--- config.mk ---
export PLATFORM = ihp-sg13g2
export DESIGN_NAME = pipe_stage_skid
export DESIGN_NICKNAME = d
export VERILOG_FILES = /design/src/rtl/pipe_pkg.sv /design/src/rtl/pipe_stage_skid.sv
export SDC_FILE = /design/constraint.sdc
export NUM_CORES = 1
export LEC_CHECK = 0
export ABC_CLOCK_PERIOD_IN_PS = 2700
export BUFFER_PORTS_ARGS = -buffer_cell sg13g2_buf_2
export CAP_MARGIN = 20
export CORE_MARGIN = 25
export CORE_UTILIZATION = 50
export DETAILED_ROUTE_END_ITERATION = 12
export HOLD_SLACK_MARGIN = 0.1
export PLACE_DENSITY = 0.87
export SETUP_SLACK_MARGIN = 0.2
export SLEW_MARGIN = 20
export SYNTH_ARGS = -nofsm -noshare
export SYNTH_HDL_FRONTEND = slang
export SYNTH_SLANG_ARGS = --single-unit
--- constraint.sdc ---
create_clock -name clk -period 2.7 [get_ports clk]
set_input_delay 0.135 -clock clk [delete_from_list [all_inputs] [get_ports clk]]
set_output_delay 0.135 -clock clk [all_outputs]
set_load 0.05 [all_outputs]
--- src/rtl/pipe_pkg.sv ---
// Shared definitions for the IF/DEC pipeline stage: bubble encoding, stage
// occupancy states and the default-width instruction payload.
package pipe_pkg;

   localparam int INSTR_W_DEF = 32;
   localparam int PC_W_DEF    = 32;

   // MIPS sll $0,$0,0 -- the canonical NOP used as the bubble instruction.
   localparam logic [INSTR_W_DEF-1:0] NOP_INSTR_DEF = 32'h0000_0000;

   typedef enum logic [1:0] {
      EMPTY = 2'd0,
      ONE   = 2'd1,
      FULL  = 2'd2
   } stage_state_t;

   typedef struct packed {
      logic [INSTR_W_DEF-1:0] instr;
      logic [PC_W_DEF-1:0]    pcplus4;
   } ifdec_payload_t;

endpackage

--- src/rtl/pipe_stage_skid.sv ---
// IF/DEC pipeline register with valid/ready handshake and a one-entry skid slot,
// so decode backpressure never reaches fetch through combinational logic.
module pipe_stage_skid
   import pipe_pkg::*;
#(
   parameter int                 INSTR_W   = 32,
   parameter int                 PC_W      = 32,
   parameter logic [INSTR_W-1:0] NOP_INSTR = INSTR_W'(NOP_INSTR_DEF),
   parameter int                 CNT_W     = 16
) (
   input  logic               clk,
   input  logic               reset,
   input  logic               flush,
   input  logic               in_valid,
   output logic               in_ready,
   input  logic [INSTR_W-1:0] in_instr,
   input  logic [PC_W-1:0]    in_pcplus4,
   output logic               out_valid,
   input  logic               out_ready,
   output logic [INSTR_W-1:0] out_instr,
   output logic [PC_W-1:0]    out_pcplus4,
   output logic [CNT_W-1:0]   stall_cnt
);

   typedef struct packed {
      logic [INSTR_W-1:0] instr;
      logic [PC_W-1:0]    pcplus4;
   } payload_t;

   localparam logic [CNT_W-1:0] CNT_MAX = '1;

   stage_state_t     state, state_nxt;
   payload_t         main_q, main_nxt;
   payload_t         skid_q, skid_nxt;
   payload_t         in_payload;
   logic [CNT_W-1:0] cnt_q, cnt_nxt;
   logic             accept, retire;

   assign in_payload = payload_t'{instr: in_instr, pcplus4: in_pcplus4};
   assign stall_cnt  = cnt_q;

   always_comb begin
      // NOTE: every signal written here gets a default first, so no path can infer a latch.
      state_nxt   = state;
      main_nxt    = main_q;
      skid_nxt    = skid_q;
      cnt_nxt     = cnt_q;

      // Both handshake outputs depend on the state register alone, never on out_ready.
      out_valid   = (state != EMPTY);
      in_ready    = (state != FULL);
      accept      = in_valid & in_ready;
      retire      = out_valid & out_ready;

      if (out_valid && !out_ready && (cnt_q != CNT_MAX)) begin
         cnt_nxt = cnt_q + CNT_W'(1);
      end

      unique case (state)
         EMPTY: begin
            if (accept) begin
               state_nxt = ONE;
               main_nxt  = in_payload;
            end
         end
         ONE: begin
            if (accept && retire) begin
               main_nxt  = in_payload;
            end else if (accept) begin
               state_nxt = FULL;
               skid_nxt  = in_payload;
            end else if (retire) begin
               state_nxt = EMPTY;
            end
         end
         FULL: begin
            if (retire) begin
               state_nxt = ONE;
               main_nxt  = skid_q;
            end
         end
         default: state_nxt = EMPTY;
      endcase

      // A redirect discards everything held, including a same-cycle accept.
      if (flush) begin
         state_nxt = EMPTY;
      end

      out_instr   = out_valid ? main_q.instr   : NOP_INSTR;
      out_pcplus4 = out_valid ? main_q.pcplus4 : '0;
   end

   // NOTE: sequential state is updated with non-blocking assignments only, so every reader sees pre-edge values.
   always_ff @(posedge clk or posedge reset) begin
      if (reset) begin
         state  <= EMPTY;
         // NOTE: the payload slots are reset with the rest because they share this block; outputs are gated anyway.
         main_q <= '0;
         skid_q <= '0;
         cnt_q  <= '0;
      end else begin
         state  <= state_nxt;
         main_q <= main_nxt;
         skid_q <= skid_nxt;
         cnt_q  <= cnt_nxt;
      end
   end

endmodule

==> results.md, run 1 <==
* Outcome: finished with violations
* Failing checks: max-fanout violations
* Cts bufs inserted at 49
* Router iterations before antenna repair at 4
* Fin cells at 822
* Mapped Area at 12400 sq um
* Worst setup SP type: register
* IO Pins at 151
* MaxCap Viol Count at 0
* DR top layer: Metal4
* Ant diodes at 0
* Post-CTS Resized at 0
* Avg Cell Area, Syn at 24.3 sq um
* Fin crit period at 1920 ps
* YS warnings at 1
* Starting Density at 0.511
* Post-DP HPWL at 19100 um
* Clock insertion delay at the later pin of the skew report at 380 ps
* Synthesized Nets at 580
* Gr usage total at 0.0855
* Commonest non-fill, non-tap cell in the layout: mux2_1
* Worst hold path class: input port to register
* Vias per cell at 6.05
* F_max at 522 MHz
* Pins over their fanout limit at 1
* First-pass GRT wire length at 41300 um
* Proportion of layout cells with a drive suffix above 1 at 0.248
* Metal3 WL at 11600 um
* CTS sink cnt at 146
* Final setup TNS at 0 ps
* Maximum number of pins on one net before global-route repair at 17
* CTS tree: done
* Most frequent cells in the layout: mux2_1, buf_2, dfrbpq_1, and2_1, dlygate4sd3_1
* Core Rows at 41
* Routed wl Metal4 at 308 um
* Final setup viols at 0
* CTS root buf: buf_8
* WL Metal2 at 15400 um
* Layout area overhead at 32.6%
* Die height at 208 um
* Post-DRT Antenna Nets at 0
* Worst slew pin tran at 326 ps
* Routed Wire Length at 27300 um
* R2R depth at 6
* PwrDens at 440 nW/um^2
* Core area at 24300 sq um
* Reg2Reg Setup Slack at 1200 ps
* Initial DRC count at 271
* RSZ-0062 raised after global routing: false
* Slew margin rel. at 0.870
* Placed cells at 690
* Place WS at 1200 ps
* Leakage power total at 0.659 uW
* Slew Viols, Final at 0
* Final setup margin at 784 ps
* Grt total ovfl at 0
* Sequential fraction of the synthesis area at 0.575
* Hold Crit Depth at 5
* Initial antenna violation count at 0
* Reg-to-Reg Start: state[1]
* Max IR drop VDD at 2.94 mV
* Library cells used by synthesis at 27
* Mapped Cells at 511
* Crit end category: primary output
* Die Wd at 208 um
* WL/cell at 33.3 um
* Hold path startpoint: in_valid
* Synth Register Bits at 146
* Critical path arrival at 1780 ps
* Max H-tree Level at 5
* Setup Skew at 17.2 ps
* Setup crit start: state[1]
* Fin. Hold Viols at 0
* Clock slew at reported path FFs at 30 ps
* Clk buf depth at 3
* Vias at 4970
* Fin crit share at 0.710
* GPL Wtd Cong at 0.582
* DRC at 0
* Critical path capture point: out_pcplus4[21]
* RR Endpoint: main_q[22]
* Area of the die at 43200 sq um
* Nets at 879
* Crit path max fanout at 8
* Number of I/O port buffers at 150
* Vias in the first global route at 5455
* Well Taps at 0
* CP required at 2570 ps
* Worst Setup Path Type: register to primary output
-- timing repair --
item	in CTS	in global routing
setup buffers	0	0
hold endpoints to repair	138	0
hold buffers	69	0
-- area by class of cell --
| cell class | count | area, sq um |
|---|---|---|
| multi-input cells | 324 | 4780 |
| clock inverters | 14 | 76.2 |
| clock buffers | 49 | 1500 |
| flip-flops and latches | 146 | 7150 |
| fillers | 1001 | 7830 |
| repair buffers | 284 | 2960 |
| inverters | 5 | 29.0 |
-- cells by family after synthesis --
kind of cell,synth area share
AOI/OAI and AO/OA,0.0114
and+or+nand+nor,0.0824
muxes,0.283
xor gates and xnor gates,0.00700
DFF,0.575
buffers and inverters,0.0413
-- routing by layer --
layer / track usage / vias to the layer above
Metal1: - / 2520
Metal2: 0.221 / 2391
Metal3: 0.130 / 59
Metal4: 0.000931 / 0
Metal5: 0 / -
-- cell usage after synthesis --
master	number	area (sq um)
nand2b_1	5	45.4
mux2_1	193	3500
and4_1	2	29.0
a22oi_1	1	10.8
a21o_1	1	12.7
nand3_1	4	36.3
buf_2	8	72.6
nand4_1	8	87.1
nor2_2	1	10.9
buf_8	8	189
nor4_2	1	21.8
a21oi_1	11	99.8
xor2_1	1	14.5
or2_1	1	9.07
mux2_2	1	20.0
nand2_1	5	36.3
nor2b_1	2	18.1
and3_1	3	38.1
o21ai_1	2	18.1
inv_1	5	27.2
and2_1	69	626
nor3_2	1	16.3
nor2_1	7	50.8
dfrbpq_1	146	7150
xnor2_1	5	72.6
buf_1	9	65.3
buf_4	11	160
-- critical path, stage by stage, from the launching register on --
cell	delay [ps]
dfrbpq_1	230
nor2_2	90
inv_1	160
buf_1	230
buf_1	200
buf_1	190
and2_1	140
buf_2	160
-- worst min path at each step --
stage | to | slack (ps)
after floorplan | state[0] | 190
final | skid_q[4] | 280
after detailed placement | state[0] | 280
after global routing | skid_q[57] | 270
after CTS | skid_q[57] | 270
after global placement | state[0] | 260
-- report_power, final --
part | internal [uW] | switching (uW) | total [uW]
Clock | 1770 | 792 | 2560
Combinational | 481 | 517 | 998
Sequential | 3500 | 185 | 3690
Total | 5760 | 1490 | 7250
-- metrics by stage --
step	instance area [sq um]	util	hold slack, ps	total power (uW)
3_3_place_gp	13800	0.567	262	4580
2_1_floorplan	12400	-	191	4350
4_1_cts	16500	0.678	267	7250
3_5_place_dp	13800	0.567	276	4630
5_1_grt	16500	0.678	274	7480
6_report	16500	0.678	283	7250
-- registers in the layout, indices dropped and copies added (netlist names) --
signal     flops
stall_cnt     16
main_q        64
state          2
skid_q        64
No activity file was read; power rests on OpenSTA's default activity.
==> inputs of run 2 (changes only) <==
--- a/config.mk
+++ b/config.mk
@@ -5,14 +5,15 @@
 export SDC_FILE = /design/constraint.sdc
 export NUM_CORES = 1
 export LEC_CHECK = 0
-export ABC_CLOCK_PERIOD_IN_PS = 2700
+export ABC_AREA = 1
+export ABC_CLOCK_PERIOD_IN_PS = 1800
 export BUFFER_PORTS_ARGS = -buffer_cell sg13g2_buf_2
 export CAP_MARGIN = 20
 export CORE_MARGIN = 25
-export CORE_UTILIZATION = 50
+export CORE_UTILIZATION = 55
 export DETAILED_ROUTE_END_ITERATION = 12
 export HOLD_SLACK_MARGIN = 0.1
-export PLACE_DENSITY = 0.87
+export PLACE_DENSITY = 0.91
 export SETUP_SLACK_MARGIN = 0.2
 export SLEW_MARGIN = 20
 export SYNTH_ARGS = -nofsm -noshare
==> constraint.sdc (replaced) <==
create_clock -name clk -period 1.8 [get_ports clk]
set_input_delay 0.09 -clock clk [delete_from_list [all_inputs] [get_ports clk]]
set_output_delay 0.09 -clock clk [all_outputs]
set_load 0.05 [all_outputs]
==> run 2 against run 1 <==
Effect of this change:
- the flow still finishes with violations (max-fanout violations)
- core utilization rose by 11 points
- first-iteration DRC count rose by 140%
- sequential share of layout area fell by 2.4 points
- die area fell by 5.6%
- via count rose by 41%
- clock-buffer cell count did not move
- non-clock buffer count rose by 76
- flip-flop and latch count did not move
- largest cell class unchanged
- synthesized area rose by 1.9%
- combinational power rose by 150%
- total power rose by 69%
- critical endpoint is now stall_cnt[8]
- hold slack got worse by 42 ps
==> results.md, run 2 <==
* Outcome: finished with violations
* Failing checks: max-fanout violations
* Fin. Hold Viols at 0
* Slew margin rel. at 0.904
* DRC at 0
* Mapped Area at 12700 sq um
* Critical path arrival at 1870 ps
* Library cells used by synthesis at 21
* F_max at 613 MHz
* Post-DRT Antenna Nets at 0
* Proportion of layout cells with a drive suffix above 1 at 0.191
* Grt total ovfl at 0
* WL/cell at 24.7 um
* PwrDens at 701 nW/um^2
* Area of the multi-input gates at 4350 sq um
* First-pass GRT wire length at 46000 um
* Number of I/O port buffers at 150
* Slew Viols, Final at 0
* DR top layer: Metal5
* Reg-to-Reg Start: stall_cnt[0]
* Area of the die at 40700 sq um
* Core Rows at 39
* Synth Register Bits at 146
* Most common cell in the netlist: dfrbpq_1
* Setup crit start: stall_cnt[0]
* Pins over their fanout limit at 1
* Fillers at 798
* GPL Wtd Cong at 0.521
* CTS tree: done
* Top cell type's share of synthesized area at 0.564
* Layout area overhead at 37.8%
* Max H-tree Level at 5
* DP Area at 14500 sq um
* Setup Skew at 5.85 ps
* Commonest non-fill, non-tap cell in the layout: buf_2
* Final core utilization at 0.784
* Clock insertion delay at the later pin of the skew report at 370 ps
* Routed Wire Length at 30500 um
* Vias at 7020
* CTS root buf: buf_8
* Fin crit period at 1630 ps
* Gr usage total at 0.0957
* Core area at 22300 sq um
* MaxCap Viol Count at 0
* CTS sink cnt at 146
* Synth cell count leaders: dfrbpq_1, o21ai_1, nand2_1
* Design Area, Final at 17500 sq um
* Starting Density at 0.569
* Cts bufs inserted at 49
* Avg Cell Area, Syn at 14.7 sq um
* Largest area contributor in the synthesized netlist: dfrbpq_1
* YS warnings at 1
* Final setup viols at 0
* Clk buf depth at 3
* Largest cells by area after synthesis: dfrbpq_1, o21ai_1, nand2_1
* Mapped Cells at 862
* Register area at 7160 sq um
* Worst setup SP type: register
* Leakage power total at 0.477 uW
* Metal3 WL at 11700 um
* Most common flop cell mapped by yosys: dfrbpq_1
* RSZ-0062 raised after global routing: true
* Crit end category: register
* WL Metal2 at 16400 um
* Final setup TNS at 0 ps
* Vias per cell at 5.69
* Post-DP HPWL at 20300 um
* IO Pins at 151
* Max IR drop VDD at 6.44 mV
* Fin crit share at 0.906
* Nets at 1290
* Synthesized Nets at 931
* Worst Setup Path Type: register to register
* Routed wl Metal4 at 2310 um
* Crit path max fanout at 4
* Vias in the first global route at 6687
* Most frequent cells in the layout: buf_2, inv_1, o21ai_1, dfrbpq_1, nand2_1
* Initial DRC count at 645
* Well Taps at 0
* Clock slew at reported path FFs at 30 ps
* Hold path startpoint: in_valid
* Sequential fraction of the synthesis area at 0.564
* Die height at 202 um
* Worst hold path class: input port to register
* Fin cells at 1233
* Maximum number of pins on one net before global-route repair at 17
* Worst slew pin tran at 242 ps
* Overall power at 12200 uW
* Router iterations before antenna repair at 5
* Placed cells at 1073
* CP required at 2040 ps
* Die Wd at 202 um
* Initial antenna violation count at 0
* Ant diodes at 0
run 2: kinds of logic (layout without fill, tap and decap cells):
group                     after synthesis  after routing  share of synthesized area
AOI/OAI and AO/OA                     213            213                      0.152
xor gates and xnor gates               10             10                     0.0114
buffers and inverters                 194            565                     0.0935
DFF                                   146            146                      0.564
and+or+nand+nor                       299            299                      0.178
run 2: area by class of cell:
| type | count | area share |
|---|---|---|
| sequential | 146 | 0.410 |
| timing repair buffer | 360 | 0.206 |
| clock inverter | 14 | 0.00436 |
| clock buffer | 49 | 0.0861 |
| multi-input combinational | 522 | 0.249 |
| inverter | 142 | 0.0446 |
run 2: per-stage QoR:
| step | worst slack, ps | hold WS [ps] |
|---|---|---|
| global route | 92.1 | 258 |
| floorplan | 53.5 | 204 |
| finish | 169 | 241 |
| global placement | 247 | 274 |
| detailed placement | 112 | 278 |
| CTS | 213 | 164 |
run 2: worst paths after layout:
kind / endpoint / slack, ps / cells after the start
worst max-delay path: stall_cnt[8] / 170 / 17
worst min-delay path: main_q[60] / 240 / 6
worst max register to register: stall_cnt[8] / 170 / 17
worst min register to register: skid_q[11] / 290 / 2
max in group asynchronous: stall_cnt[12] / 780 / 6
min in group asynchronous: main_q[53] / 410 / 3
run 2: power by group:
| group | internal, uW | total [uW] | switching (uW) |
|---|---|---|---|
| registers | 5720 | 5950 | 225 |
| logic | 802 | 2490 | 1680 |
| clock network | 2660 | 3810 | 1160 |
| total | 9180 | 12200 | 3070 |
run 2: critical path: stages, from the launching register on:
cell      delay, ps
dfrbpq_2        210
nand2_2          70
nor3_2           90
nand4_1         120
buf_2           120
buf_1            70
buf_1            60
buf_1            60
buf_1            70
buf_1            70
buf_1            60
buf_1            70
buf_1            70
buf_1            60
buf_1            80
o21ai_1          90
nand2b_1         70
o21ai_1          70
run 2: timing repair:
action | 4_1_cts | 5_1_grt
endpoints found under the setup margin | 26 | 105
gates resized for setup | 8 | 14
hold buffers | 69 | 0
setup buffers | 13 | 15
pin swaps | 4 | 5
hold endpoints to repair | 137 | 0
cloned | 0 | 0
run 2: per-layer routing:
| layer | GRT usage | vias to the layer above |
|---|---|---|
| Metal4 | 0.00508 | 5 |
| Metal2 | 0.262 | 3160 |
| Metal1 | - | 3534 |
| Metal3 | 0.131 | 321 |
| Metal5 | 0 | - |
